File: config.mk
export PLATFORM = asap7
export DESIGN_NAME = tx_gcl_ctrl
export DESIGN_NICKNAME = d
export VERILOG_FILES = /design/src/rtl/tx_gcl_ctrl.sv
export SDC_FILE = /design/constraint.sdc
export NUM_CORES = 1
export LEC_CHECK = 0
export BUFFER_PORTS_ARGS = -buffer_cell BUFx2_ASAP7_75t_R
export CORE_MARGIN = 1
export CORE_UTILIZATION = 35
export CORNER = WC
export DETAILED_ROUTE_END_ITERATION = 8
export GPL_TIMING_DRIVEN = 0
export SLEW_MARGIN = 10
export SYNTH_ARGS = -nofsm -noshare
export SYNTH_HDL_FRONTEND = slang
export SYNTH_SLANG_ARGS = --single-unit
File: constraint.sdc
# times in ps, capacitances in fF
create_clock -name i_clk -period 1975 [get_ports i_clk]
set_clock_uncertainty 15 [all_clocks]
set_input_delay 197.5 -clock i_clk [delete_from_list [all_inputs] [get_ports i_clk]]
set_output_delay 197.5 -clock i_clk [all_outputs]
set_load 2 [all_outputs]
File: src/rtl/tx_gcl_ctrl.sv
// Time-aware gate control list sequencer for one TX egress port.
// Steps a programmable list of {gate vector, dwell} entries and falls back to the admin gate vector when not running.
`timescale 1ns/1ps
module tx_gcl_ctrl #(
    parameter int PORT_FIFO_PRI_NUM = 8,
    parameter int GCL_DEPTH         = 16,
    parameter int INTERVAL_W        = 20,
    localparam int AW               = $clog2(GCL_DEPTH),
    localparam int LW               = AW + 1
) (
    input  logic                         i_clk,
    input  logic                         i_rst,
    input  logic                         i_gate_enable,
    input  logic [PORT_FIFO_PRI_NUM-1:0] i_admin_gate_states,
    input  logic [LW-1:0]                i_gcl_len,
    input  logic                         i_gcl_wr_en,
    input  logic [AW-1:0]                i_gcl_wr_addr,
    input  logic [PORT_FIFO_PRI_NUM-1:0] i_gcl_wr_state,
    input  logic [INTERVAL_W-1:0]        i_gcl_wr_interval,
    input  logic                         i_cycle_start,
    output logic [PORT_FIFO_PRI_NUM-1:0] o_ControlList_state,
    output logic [AW-1:0]                o_gcl_index,
    output logic                         o_cycle_done,
    output logic                         o_cfg_err
);

    typedef enum logic [1:0] {
        ST_IDLE,
        ST_WAIT_START,
        ST_RUN
    } state_t;

    localparam logic [LW-1:0]         LEN_MAX  = LW'(GCL_DEPTH);
    localparam logic [INTERVAL_W-1:0] INTV_ONE = INTERVAL_W'(1);

    logic [PORT_FIFO_PRI_NUM-1:0] r_state_mem [GCL_DEPTH];
    logic [INTERVAL_W-1:0]        r_intv_mem  [GCL_DEPTH];

    state_t                       r_fsm;
    logic [INTERVAL_W-1:0]        r_cnt;
    logic [AW-1:0]                r_index;
    logic [PORT_FIFO_PRI_NUM-1:0] r_out;
    logic                         r_done;
    logic                         r_cfg_err;

    state_t                       w_fsm_nxt;
    logic [INTERVAL_W-1:0]        w_cnt_nxt;
    logic [AW-1:0]                w_idx_nxt;
    logic [PORT_FIFO_PRI_NUM-1:0] w_out_nxt;
    logic                         w_done_nxt;
    logic                         w_len_legal;
    logic                         w_last;
    logic                         w_load;
    logic [AW-1:0]                w_ld_addr;
    logic [INTERVAL_W-1:0]        w_ld_intv;

    assign w_len_legal = (i_gcl_len != '0) && (i_gcl_len <= LEN_MAX);
    // Shrinking the length below the current index also wraps at the next advance.
    assign w_last      = ({1'b0, r_index} + LW'(1)) >= i_gcl_len;

    // NOTE: the list is a register array, so it gets a real reset value; a RAM-based list would not.
    always_ff @(posedge i_clk or negedge i_rst) begin
        if (!i_rst) begin
            for (int i = 0; i < GCL_DEPTH; i++) begin
                r_state_mem[i] <= '0;
                r_intv_mem[i]  <= INTV_ONE;
            end
        end else if (i_gcl_wr_en) begin
            r_state_mem[i_gcl_wr_addr] <= i_gcl_wr_state;
            r_intv_mem[i_gcl_wr_addr]  <= i_gcl_wr_interval;
        end
    end

    // NOTE: every combinational output is defaulted first so no path can infer a latch.
    always_comb begin
        w_fsm_nxt  = r_fsm;
        w_cnt_nxt  = r_cnt;
        w_idx_nxt  = r_index;
        w_out_nxt  = r_out;
        w_done_nxt = 1'b0;
        w_load     = 1'b0;
        w_ld_addr  = '0;

        if (!i_gate_enable || !w_len_legal) begin
            w_fsm_nxt = ST_IDLE;
            w_cnt_nxt = '0;
            w_idx_nxt = '0;
            w_out_nxt = i_admin_gate_states;
        end else begin
            unique case (r_fsm)
                ST_IDLE: begin
                    w_fsm_nxt = ST_WAIT_START;
                    w_out_nxt = i_admin_gate_states;
                end
                ST_WAIT_START: begin
                    w_out_nxt = i_admin_gate_states;
                    if (i_cycle_start) begin
                        w_fsm_nxt = ST_RUN;
                        w_load    = 1'b1;
                    end
                end
                ST_RUN: begin
                    if (i_cycle_start) begin
                        w_load = 1'b1;
                    end else if (r_cnt <= INTV_ONE) begin
                        w_load     = 1'b1;
                        w_done_nxt = w_last;
                        w_ld_addr  = w_last ? '0 : r_index + AW'(1);
                    end else begin
                        w_cnt_nxt = r_cnt - INTV_ONE;
                    end
                end
                default: w_fsm_nxt = ST_IDLE;
            endcase
        end

        // The array read sees pre-write contents, so a same-cycle rewrite lands on the next load.
        w_ld_intv = r_intv_mem[w_ld_addr];
        if (w_load) begin
            w_idx_nxt = w_ld_addr;
            w_out_nxt = r_state_mem[w_ld_addr];
            w_cnt_nxt = (w_ld_intv == '0) ? INTV_ONE : w_ld_intv;
        end
    end

    // NOTE: sequential state uses non-blocking assignments only, so every flop samples pre-edge values.
    always_ff @(posedge i_clk or negedge i_rst) begin
        if (!i_rst) begin
            r_fsm     <= ST_IDLE;
            r_cnt     <= '0;
            r_index   <= '0;
            r_out     <= '1;
            r_done    <= 1'b0;
            r_cfg_err <= 1'b0;
        end else begin
            r_fsm     <= w_fsm_nxt;
            r_cnt     <= w_cnt_nxt;
            r_index   <= w_idx_nxt;
            r_out     <= w_out_nxt;
            r_done    <= w_done_nxt;
            r_cfg_err <= i_gate_enable & ~w_len_legal;
        end
    end

    assign o_ControlList_state = r_out;
    assign o_gcl_index         = r_index;
    assign o_cycle_done        = r_done;
    assign o_cfg_err           = r_cfg_err;

endmodule

### After elaboration in Yosys (flattened, before gate mapping)

Index checks and enable logic that the tools add are counted.

* $add $sub $neg: 3
* $lt $le $gt $ge: 6
* equal/unequal tests: 6
* multiplexer cells: 40
* bitwise logic cells: 4
* reductions and logical operators: 14

Operators with widths (number)
* $bwmux W320: 1
* $mux W20: 9
* $bwmux W128: 1
* $bmux W20 S4: 1
* $demux W20 S4: 1
* $mux W8: 6
* $bmux W8 S4: 1
* $demux W8 S4: 1
* $mux W4: 7
* $le A20 B1 Y1 const B: 1
* $logic_not A20 Y1: 1
* $sub A20 B1 Y20 const B: 1
* $ge A5 B5 Y1 const B: 2
* $not A4 Y5: 2
* $mux W1: 8
* $ne A3 B3 Y1 const B: 2
* $pmux W2 S3: 1
* $reduce_bool A3 Y1: 2
* $add A4 B1 Y5 const B: 1
* $ge A5 B5 Y1: 1
* $le A5 B5 Y1 const B: 1
* $lt A5 B1 Y1 const B: 1
* $reduce_bool A5 Y1: 1
* $add A4 B1 Y4 const B: 1
* 16 further kinds: 19

* bits in registers: 484
* bits of input ports: 50
* output and inout port bits: 14
* word-level logic and storage cells: 111

### Longest topological paths before layout

Gate-level depths: netlist of the first run.

* word-level depth: 14
* gate-level depth with buffers: 16
* mapped depth without buffers: 12

### Least setup slack after synthesis of the first run

No wires, ideal clock.

* path type: input to register
* from: in i_gcl_len[1]
* to: reg r_cnt[0]
* setup time: 33.8 ps
* arrival time: 839.5 ps
* required time: 1926.2 ps
* path slack: 1086.7 ps
* stages: 14
* path buffers: 3
* path through: OR4x1 XOR2x2 AND2x2 NAND2x1 OR4x1 BUFx3 BUFx2 BUFx2 OA211x2 OA21x2 AOI21x1 AND4x1 AND5x1 AO21x2

* cells in the longest elaborated chain, start to end: 13
* elaborated cells between the ends (all ways): 24
* those cells by class: 2 x order compare; 2 x eq/ne; 12 x mux; 1 x bitwise; 7 x reduce/logical

RTL lines
* start, declared: line 15 `input logic [LW-1:0] i_gcl_len,`
* $ge A5 B5 Y1: line 59 `assign w_last = ({1'b0, r_index} + LW'(1)) >= i_gcl_len;`
* $mux W4: line 108 `w_ld_addr = w_last ? '0 : r_index + AW'(1);`
* $mux W4: line 105 `end else if (r_cnt <= INTV_ONE) begin`
* $mux W4: line 103 `if (i_cycle_start) begin`
* $mux W4: line 90 `unique case (r_fsm)`
* $mux W4: line 84 `if (!i_gate_enable || !w_len_legal) begin`
* $not A4 Y5 (not written as such): line 118 `w_ld_intv = r_intv_mem[w_ld_addr];`
* $bmux W20 S4: line 118
* $mux W20 (not written as such) (2 in a row): line 118
* $logic_not A20 Y1: line 122 `w_cnt_nxt = (w_ld_intv == '0) ? INTV_ONE : w_ld_intv;`
* $mux W20: line 122
* $mux W20: line 119 `if (w_load) begin`
* end signal, assigned: line 137 `r_cnt <= w_cnt_nxt;`
* end, declared: line 40 `logic [INTERVAL_W-1:0] r_cnt;`

Several ways; a longest one is shown, not always the timed one. The select of a mux whose other input is x is not followed.
A chain may end at the register's enable or synchronous reset.

### Worst setup path in the final report of the first run

* from: reg r_index[0], in the netlist o_gcl_index[0]
* to: reg r_cnt[0]

* cells in the longest elaborated chain, start to end: 14
* elaborated cells between the ends (all ways): 15
* those cells by class: 2 x add/sub; 1 x order compare; 10 x mux; 1 x bitwise; 1 x reduce/logical

RTL lines
* start, declared: line 41 `logic [AW-1:0] r_index;`
* start signal, assigned: line 138 `r_index <= w_idx_nxt;`
* $add A4 B1 Y5: line 59
* $ge A5 B5 Y1: line 59
* $mux W4 (*): line 108
* $mux W4 (*): line 105
* $mux W4 (*): line 103
* $mux W4 (*): line 90
* $mux W4 (*): line 84
* $not A4 Y5 (not written as such) (*): line 118
* $bmux W20 S4 (*): line 118
* $mux W20 (not written as such) (*) (2 in a row): line 118
* $logic_not A20 Y1: line 122
* $mux W20 (*): line 122
* $mux W20 (*): line 119

Every way passes the cells marked *; elsewhere a longest branch is shown, timed or not. The select of a mux whose other input is x is not followed.

==> results.sh, run 1 <==
export IMPL_outcome="finished clean"
export IMPL_fin_util_pct=40.15
export IMPL_diodes=0
export IMPL_preCtsSetupSlack_ps=877.4
export IMPL_synth_xor_area_share_pct=0.9055
export IMPL_synth_compound_area_share_pct=23.51
export IMPL_ys_ff_latch=484
export IMPL_first_global_vias=24015
export IMPL_rsz0062_at_grt="false"
export IMPL_gp_congestion=0.6305
export IMPL_dp_cells=3418
export IMPL_setup_ws_ps=946.9
export IMPL_hold_path_class="input port to async pin"
export IMPL_cts_setup_buffers=0
export IMPL_core_area_um2=1057
export IMPL_die_h_um=34.67
export IMPL_initial_core_util_pct=35.35
export IMPL_r2r_start="o_gcl_index[0]$_DFFE_PN0P_"
export IMPL_ys_flop_type="DFFASRHQNx1"
export IMPL_clk_pin_slew_ps=25
export IMPL_cellPowerDensity_nw_per_um2=1563
export IMPL_clock_latency_ps=155
export IMPL_grt_pass1_wl_um=17820
export IMPL_yosysMostFrequentCell="AO21x1"
export IMPL_async_reset_ff_share_pct=100.0
export IMPL_synth_comb_area_leader="compound AO/OA/AOI/OAI gates"
export IMPL_grt_use_total_pct=12.79
export IMPL_tightest_slew_ps=179.8
export IMPL_cts_htree_levels=1
export IMPL_numPortBuffers=61
export IMPL_netlist_top_cells_area="DFFASRHQNx1, AO21x1, NOR2x1"
export IMPL_syn_area_um2=373.5
export IMPL_cts_tree="built"
export IMPL_synth_top_area_cell="DFFASRHQNx1"
export IMPL_dp_hpwl_um=9068
export IMPL_crit_path_end_kind="flip-flop"
export IMPL_yosys_area_share_adder_pct=0.03513
export IMPL_yosysWarningCount=1
export IMPL_power_w=0.0006630
export IMPL_fin_cells=3472
export IMPL_drv_cap=0
export IMPL_relSlewSlack_pct=43.81
export IMPL_syn_inst=2564
export IMPL_drive_gt1_share_pct=22.96
export IMPL_dieArea_um2=1202
export IMPL_synth_area_per_cell_um2=0.1457
export IMPL_vdd_ir_drop_max_mv=0.9096
export IMPL_hold_viol=0
export IMPL_critPathRequiredTime_ps=2075
export IMPL_via_per_inst=8.568
export IMPL_yosys_area_share_simple_pct=21.10
export IMPL_cts_resized=0
export IMPL_fin_crit_ps=1028
export IMPL_nets=3198
export IMPL_drt_iter0_markers=965
export IMPL_cts_root_buf="BUFx8"
export IMPL_start_kind="flip-flop"
export IMPL_hold_slack_ps=33.25
export IMPL_clock_path_buffers=3
export IMPL_drc=0
export IMPL_critical_path_class="flip-flop to flip-flop"
export IMPL_pin_count=64
export IMPL_cp_arrival_ps=1129
export IMPL_ant_nets=0
export IMPL_grt_overflow_total=0
export IMPL_slew_viol_final=0
export IMPL_netlist_area_leader_share_pct=49.12
export IMPL_leakage_nw=4020
export IMPL_ys_seq_area_share_pct=49.12
export IMPL_vias=29749
export IMPL_routed_wire_length_per_instance_um=3.798
export IMPL_synth_cell_types=48
export IMPL_grt_max_degree=63
export IMPL_setup_viol=0
export IMPL_synth_common_cells="AO21x1, DFFASRHQNx1, NOR2x1, BUFx2, AND2x2"
export IMPL_clock_sinks=484
export IMPL_finalWirelength_um=13190
export IMPL_period_share_pct=52.05
export IMPL_fp_row_count=120
export IMPL_numCtsBuffers=29
export IMPL_area_growth_pct=13.58
export IMPL_drt_pass1_iter_count=4
export IMPL_fmax_ghz=0.9727
export IMPL_ctsHoldBuffers=0
export IMPL_cp_startpoint="o_gcl_index[0]$_DFFE_PN0P_"
export IMPL_die_w_um=34.67
export IMPL_cp_max_fo=10
routing by layer:
| metal | vias up | GRT usage, % | routed length (um) |
|---|---|---|---|
| M5 | 8 | 1.815 | 286 |
| M3 | 2743 | 25.56 | 6248 |
| M7 | - | 0 | 0 |
| M4 | 230 | 5.345 | 2102 |
| M6 | 0 | 0 | 22 |
| M1 | 9519 | - | - |
| M2 | 17249 | 30.08 | 4528 |
power by group:
group	switching [W]	internal, W	total, W	leakage [nW]
registers	0.0000388	0.000269	0.000309	1160
clock network	0.0000870	0.0000934	0.000181	254
logic	0.0000708	0.000100	0.000174	2600
state kept, by name, indices dropped and copies added, names as in the netlist:
register	flops
r_cnt	20
r_intv_mem	320
r_state_mem	128
o_cycle_done	1
r_fsm	2
o_ControlList_state	8
o_gcl_index	4
o_cfg_err	1
worst max-delay path, cell delays in order (launching register included):
cell	delay (ps)
DFFASRHQNx1	91
BUFx4f	46
OR3x2	68
XNOR2x1	45
AO221x1	65
OA22x2	59
AND4x1	71
BUFx3	55
BUFx2	70
BUFx3	64
BUFx2	90
AND4x1	85
OR3x1	47
AND5x1	67
AO21x2	35
path summary, 6_finish.rpt:
path / to / slack (ps) / cells past startpoint
max in group asynchronous: r_intv_mem[40]$_DFFE_PN1P_ / 1640 / 3
min: r_intv_mem[173]$_DFFE_PN0P_ / 33 / 1
max reg2reg: r_cnt[0]$_DFFE_PN0P_ / 947 / 14
min reg2reg: r_cnt[13]$_DFFE_PN0P_ / 85 / 1
max: r_cnt[0]$_DFFE_PN0P_ / 947 / 14
min in group i_clk: o_cfg_err$_DFF_PN0_ / 67 / 3
stage by stage:
stage                     cell area (um2)  TNS, ps
after CTS                           424.2        0
after floorplan                     394.7        0
final                               424.2        0
after global routing                424.2        0
after global placement              407.9    -8480
after detailed placement            411.9        0
logic make-up (layout without fill, tap and decap cells):
family / after synthesis / count (layout)
XOR/XNOR: 21 / 21
buffers and inverters: 279 / 403
other: 1 / 484
flip-flops: 484 / 484
AND/OR/NAND/NOR: 881 / 881
adder cells (fa/ha/maj): 1 / 1
AO/OA/AOI/OAI: 897 / 897
placed cells by master, fill, tap and decap left out, types with 14 or more instances in the layout:
master       count
BUFx16f         26
DFFASRHQNx1    484
AO221x1         37
AO21x1         616
AND4x1          29
BUFx2          265
AND5x1          14
BUFx3           22
TIEHIx1        484
AND2x2         127
INVx1           45
OA21x2         116
NAND2x1         28
AND3x1         117
OA211x2         68
OR3x1           78
NOR2x1         457
OAI21x1         18
cell type report:
type / instances / area, um2
Multi-Input combinational cell: 1800 / 170.1
Inverter: 46 / 2.027
Tie cell: 484 / 21.17
Timing Repair Buffer: 70 / 8.486
Clock inverter: 14 / 1.589
Sequential cell: 484 / 183.5
Clock buffer: 40 / 10.73
Buffer: 233 / 17.86
Fill cell: 5203 / 632.5
Tap cell: 301 / 8.777
(Power assumes the default switching activity.)
==> run 2, diff against run 1 <==
==> constraint.sdc (replaced) <==
# times in ps, capacitances in fF
create_clock -name i_clk -period 930 [get_ports i_clk]
set_clock_uncertainty 15 [all_clocks]
set_input_delay 93 -clock i_clk [delete_from_list [all_inputs] [get_ports i_clk]]
set_output_delay 93 -clock i_clk [all_outputs]
set_load 2 [all_outputs]
==> run 2 against run 1 <==
  * Worst setup slack got worse by 940 ps
  * Fmax up 11%
  * Die area unchanged
  * Non-clock buffer count rose by 79
  * Count of clock-buffer cells in the layout unchanged
  * Worst hold slack got worse by 27 ps
  * Global-route usage up 0.13 points
  * Via count up 1.5%
  * Clock power increased by 110%
  * First-iteration DRC count grew 6.3%
  * Sequential cell count did not move
  * Final area increased by 1.5%
==> results.sh, run 2 (synthesis results as in run 1) <==
export IMPL_outcome="finished clean"
export IMPL_cts_tree="built"
export IMPL_drt_pass1_iter_count=5
export IMPL_fmax_ghz=1.084
export IMPL_drive_gt1_share_pct=24.98
export IMPL_rsz0062_at_grt="false"
export IMPL_cts_root_buf="BUFx8"
export IMPL_p_int_w=0.0009853
export IMPL_initial_core_util_pct=35.35
export IMPL_power_w=0.001410
export IMPL_dieArea_um2=1202
export IMPL_drv_cap=0
export IMPL_area_growth_pct=15.31
export IMPL_crit_path_end_kind="flip-flop"
export IMPL_fp_row_count=120
export IMPL_relSlewSlack_pct=39.00
export IMPL_critPathRequiredTime_ps=1031
export IMPL_routed_wire_length_per_instance_um=3.750
export IMPL_switching_share_pct=29.81
export IMPL_tns_ps=0
export IMPL_setup_viol=0
export IMPL_leakage_nw=4130
export IMPL_first_global_vias=24441
export IMPL_pin_count=64
export IMPL_clock_sinks=484
export IMPL_grt_pass1_wl_um=18020
export IMPL_slew_viol_final=0
export IMPL_critical_path_class="flip-flop to flip-flop"
export IMPL_preCtsSetupSlack_ps=-63.11
export IMPL_clock_latency_ps=155
export IMPL_cp_max_fo=10
export IMPL_route_m3_wl_um=6350
export IMPL_core_area_um2=1057
export IMPL_setup_ws_ps=7.844
export IMPL_nets=3277
export IMPL_fillers=5248
export IMPL_die_h_um=34.67
export IMPL_power_switching_w=0.0004202
export IMPL_hold_path_class="input port to flip-flop"
export IMPL_start_kind="flip-flop"
export IMPL_drc=0
export IMPL_tightest_slew_ps=195.2
export IMPL_vdd_ir_drop_max_mv=1.919
export IMPL_finalWirelength_um=13320
export IMPL_cp_arrival_ps=1024
export IMPL_grt_overflow_total=0
export IMPL_dp_hpwl_um=9068
export IMPL_mostFrequentLayoutCells="AO21x1, DFFASRHQNx1, TIEHIx1, NOR2x1, BUFx2"
export IMPL_numPortBuffers=61
export IMPL_final_common_cell="AO21x1"
export IMPL_regMostFlops="r_intv_mem"
export IMPL_largest_reg_flops=320
export IMPL_largestRegisters="r_intv_mem x320, r_state_mem x128, r_cnt x20"
export IMPL_vias=30185
export IMPL_fin_crit_ps=922.2
export IMPL_hold_viol=0
export IMPL_cellPowerDensity_nw_per_um2=3273
export IMPL_pwr_share_seq_pct=46.4
export IMPL_ant_nets=0
export IMPL_p_comb_share_pct=26.3
export IMPL_via_per_inst=8.500
export IMPL_die_w_um=34.67
export IMPL_grt_max_degree=63
export IMPL_cts_htree_levels=1
export IMPL_diodes=0
export IMPL_clk_pin_slew_ps=31
export IMPL_period_share_pct=99.16
export IMPL_power_frac_clock_pct=27.2
export IMPL_clock_path_buffers=3
export IMPL_wl_m4_um=2117
export IMPL_numCtsBuffers=29
export IMPL_hold_slack_ps=6.593
export IMPL_gp_congestion=0.6305
export IMPL_drt_m2_wl_um=4565
export IMPL_drt_iter0_markers=1026
export IMPL_grt_use_total_pct=12.92
[run 2: changes by cell type in the layout (fill, tap and decap cells not counted), moves of 2 or more]
| cell | delta |
|---|---|
| BUFx3 | +4 |
| BUFx2 | +63 |
| OR3x2 | +2 |
| OR3x1 | -2 |
| BUFx4f | +11 |
[run 2: stage by stage]
stage	std cells	util, %	instance area (um2)
2_1_floorplan	3047	-	394.7
3_3_place_gp	3409	38.60	407.9
3_5_place_dp	3418	38.98	411.9
4_1_cts	3548	40.72	430.4
5_1_grt	3551	40.76	430.7
6_report	3551	40.76	430.7
[run 2: what timing repair did]
action / CTS / global route
setup buffers: 5 / 4
gates resized for setup: 28 / 6
pin swaps: 2 / 1
hold buffers: 71 / 1
setup endpoints to repair: 8 / 10
hold endpoints to repair: 260 / 3
[run 2: worst max-delay path: stages (launching register included)]
cell and delay (ps):
DFFASRHQNx1 91, BUFx4f 46, OR3x2 68, XNOR2x1 39
AO221x1 58, OA22x2 61, BUFx3 56, AND4x2 51
NAND2x1 81, AO211x2 68, OA21x2 42, OA211x2 42
AND5x1 67, AND5x1 65, AO21x2 31
[run 2: area by class of cell]
class | count | area (um2) | area share (%)
Sequential cell | 484 | 183.5 | 42.60
Multi-Input combinational cell | 1800 | 170.2 | 39.52
Tie cell | 484 | 21.17 | 4.915
Buffer | 231 | 18.33 | 4.255
Timing Repair Buffer | 151 | 14.39 | 3.341
Clock buffer | 40 | 10.73 | 2.491
Tap cell | 301 | 8.777 | 2.038
Inverter | 46 | 2.041 | 0.4739
Clock inverter | 14 | 1.589 | 0.3690
[run 2: metal layers]
layer  vias to the layer above  GRT usage (%)  part of all wire, %
M4                         211          5.403                   16
M2                       17485          30.34                   34
M6                           0              0                 0.23
M1                        9676              -                    -
M5                           6          1.623                  1.9
M3                        2807          25.99                   48
M7                           -              0                    0
[run 2: path summary, 6_finish.rpt]
kind                       depth (start not counted)                               start                                  to  slack [ps]
hold / removal                                     3                i_gcl_wr_interval[6]         r_intv_mem[306]$_DFFE_PN0P_           7
hold reg to reg                                    2  o_ControlList_state[1]$_DFFE_PN1P_  o_ControlList_state[1]$_DFFE_PN1P_          87
max in group asynchronous                          5                               i_rst          r_intv_mem[40]$_DFFE_PN1P_         699
setup reg to reg                                  14          o_gcl_index[0]$_DFFE_PN0P_                r_cnt[0]$_DFFE_PN0P_           8
setup / recovery                                  14          o_gcl_index[0]$_DFFE_PN0P_                r_cnt[0]$_DFFE_PN0P_           8
min in group asynchronous                          4                               i_rst         r_intv_mem[112]$_DFFE_PN0P_          18
[run 2: power groups by stage]
stage	clock, W	sequential (W)	combinational (W)
3_3_place_gp	0	0.000671	0.000352
3_5_place_dp	0	0.000660	0.000360
6_report	0.000384	0.000654	0.000371
5_1_grt	0.000398	0.000660	0.000387
4_1_cts	0.000383	0.000653	0.000366
2_1_floorplan	0	0.000648	0.000306
==> run 3, diff against run 2 <==
--- a/config.mk
+++ b/config.mk
@@ -6,7 +6,7 @@
 export NUM_CORES = 1
 export LEC_CHECK = 0
 export BUFFER_PORTS_ARGS = -buffer_cell BUFx2_ASAP7_75t_R
-export CORE_MARGIN = 1
+export CORE_MARGIN = 0.75
 export CORE_UTILIZATION = 35
 export CORNER = WC
 export DETAILED_ROUTE_END_ITERATION = 8
==> run 3 against run 2 <==
  * Sequential power barely moved
  * Register-to-register slack got worse by 6 ps
  * Worst hold slack got worse by 0.22 ps
  * Global-route usage rose by 0.39 points
==> results.sh, run 3 (synthesis results as in run 1) <==
export IMPL_drt_iter0_markers=853
export IMPL_critPathTopFamily="buffers and inverters"
export IMPL_fin_crit_ps=928.0
export IMPL_crit_path_top_delay_cell="DFFASRHQNx1"
export IMPL_ant_nets=0
export IMPL_largest_reg_flops=320
export IMPL_first_global_vias=24784
export IMPL_dp_hpwl_um=9099
export IMPL_max_stage_delay_ps=91
export IMPL_cp_arrival_ps=1025
export IMPL_vdd_ir_drop_max_mv=1.485
export IMPL_diodes=0
export IMPL_use_m4_pct=5.708
export IMPL_grt_pass1_wl_um=17980
export IMPL_vias=30130
export IMPL_m3_usage_pct=26.42
export IMPL_hold_path_class="input port to flip-flop"
export IMPL_cts_tree="built"
export IMPL_setup_ws_ps=2.020
export IMPL_clock_sinks=484
export IMPL_drive_gt1_share_pct=24.92
export IMPL_routed_wire_length_per_instance_um=3.737
export IMPL_rsz0062_at_grt="false"
export IMPL_grt_use_total_pct=13.31
export IMPL_period_share_pct=99.78
export IMPL_initial_core_util_pct=35.35
export IMPL_critPathRequiredTime_ps=1027
export IMPL_gp_congestion=0.6123
export IMPL_finalWirelength_um=13260
export IMPL_fillers=5311
export IMPL_grtUsagem2_pct=31.13
export IMPL_cts_root_buf="BUFx8"
export IMPL_relSlewSlack_pct=26.58
export IMPL_fmax_ghz=1.078
export IMPL_final_common_cell="AO21x1"
export IMPL_dieArea_um2=1167
export IMPL_via_per_inst=8.495
export IMPL_pin_count=64
export IMPL_cp_max_fo=10
export IMPL_largestRegisters="r_intv_mem x320, r_state_mem x128, r_cnt x20"
export IMPL_clk_pin_slew_ps=24
export IMPL_grt_max_degree=63
export IMPL_regMostFlops="r_intv_mem"
export IMPL_crit_path_end_kind="flip-flop"
export IMPL_grt_overflow_total=0
export IMPL_cellPowerDensity_nw_per_um2=3327
export IMPL_core_area_um2=1057
export IMPL_clock_path_buffers=3
export IMPL_preCtsSetupSlack_ps=-60.47
export IMPL_fin_util_pct=40.83
export IMPL_drc=0
export IMPL_die_w_um=34.17
export IMPL_mostFrequentLayoutCells="AO21x1, DFFASRHQNx1, TIEHIx1, NOR2x1, BUFx2"
export IMPL_outcome="finished clean"
export IMPL_clock_latency_ps=154
export IMPL_crit_path_cell_trace="BUFx4f, OR3x2, XNOR2x1, AO221x1, OAI22x1, BUFx3, OR4x1, BUFx3, BUFx3, BUFx3, AO221x1, AND3x1, AOI21x1, AND5x1, AO21x2"
export IMPL_fp_row_count=120
export IMPL_numCtsBuffers=30
export IMPL_cts_htree_levels=1
export IMPL_drv_cap=0
export IMPL_critPathBufInv=5
export IMPL_power_w=0.001436
export IMPL_hold_viol=0
export IMPL_grt_busiest_layer="M2"
export IMPL_slew_viol_final=0
export IMPL_numPortBuffers=61
export IMPL_nets=3272
export IMPL_start_kind="flip-flop"
export IMPL_drt_pass1_iter_count=6
export IMPL_critical_path_class="flip-flop to flip-flop"
export IMPL_setup_viol=0
export IMPL_hold_slack_ps=6.369
export IMPL_tightest_slew_ps=234.9
export IMPL_die_h_um=34.17
export IMPL_leakage_nw=4140
export IMPL_area_growth_pct=15.52
export IMPL_path_common_cell="BUFx3"
run 3: per-layer routing:
| metal | vias to the layer above | wire, um |
|---|---|---|
| M7 | - | 0 |
| M6 | 0 | 11 |
| M5 | 6 | 300 |
| M4 | 247 | 2161 |
| M3 | 2955 | 6314 |
| M2 | 17255 | 4469 |
| M1 | 9667 | - |
run 3: cell type report:
type / count / area (um2) / area share [%]
clock inverters: 9 / 1.385 / 0.3210
repair buffers: 147 / 13.98 / 3.240
inverters: 46 / 2.041 / 0.4730
clock buffers: 47 / 12.36 / 2.865
well taps: 301 / 8.777 / 2.034
multi-input cells: 1800 / 170.3 / 39.46
flip-flops and latches: 484 / 183.5 / 42.52
tie cells: 484 / 21.17 / 4.906
plain buffers: 229 / 18.04 / 4.179
run 3: where the power goes:
| group | leakage, nW | switching [W] | total (W) | internal (W) |
|---|---|---|---|---|
| Combinational | 2700 | 0.000153 | 0.000371 | 0.000216 |
| Sequential | 1160 | 0.0000835 | 0.000655 | 0.000571 |
| Clock | 281 | 0.000185 | 0.000409 | 0.000224 |
| Total | 4140 | 0.000421 | 0.00144 | 0.00101 |
run 3: timing repair:
| item | CTS | global route |
|---|---|---|
| endpoints found under the setup margin | 8 | 10 |
| hold endpoints to repair | 347 | 3 |
| hold buffers | 69 | 2 |
| resized for setup | 25 | 4 |
| pin swaps | 2 | 0 |
| cloned | 0 | 0 |
| setup buffers | 5 | 1 |
run 3: through the flow:
step                setup TNS (ps)  std cells  cell area (um2)
floorplan                        0       3047            394.7
global placement           -407070       3409            407.9
finish                           0       3547            431.5
detailed placement          -216.6       3418            411.8
global route                     0       3547            431.5
CTS                              0       3548            431.5
run 3: worst register-to-register path: cells and delay by family, from the launching register on:
| family | cells | stage delay (ps) |
|---|---|---|
| buffers and inverters | 5 | 277 |
| and+or+nand+nor | 4 | 251 |
| AOI/OAI and AO/OA | 5 | 228 |
| DFF | 1 | 91 |
| xor gates and xnor gates | 1 | 26 |
run 3: worst paths after layout:
check                      cells after the start                       start  slack [ps]                            endpoint
setup / recovery                              15  o_gcl_index[0]$_DFFE_PN0P_           2                r_cnt[0]$_DFFE_PN0P_
hold / removal                                 3           i_gcl_wr_state[1]           6         r_state_mem[33]$_DFFE_PN0P_
setup reg to reg                              15  o_gcl_index[0]$_DFFE_PN0P_           2                r_cnt[0]$_DFFE_PN0P_
hold reg to reg                                1       r_cnt[19]$_DFFE_PN0P_          86               r_cnt[19]$_DFFE_PN0P_
max in group asynchronous                      6                       i_rst         653  o_ControlList_state[0]$_DFFE_PN1P_
min in group asynchronous                      4                       i_rst           8         r_intv_mem[253]$_DFFE_PN0P_
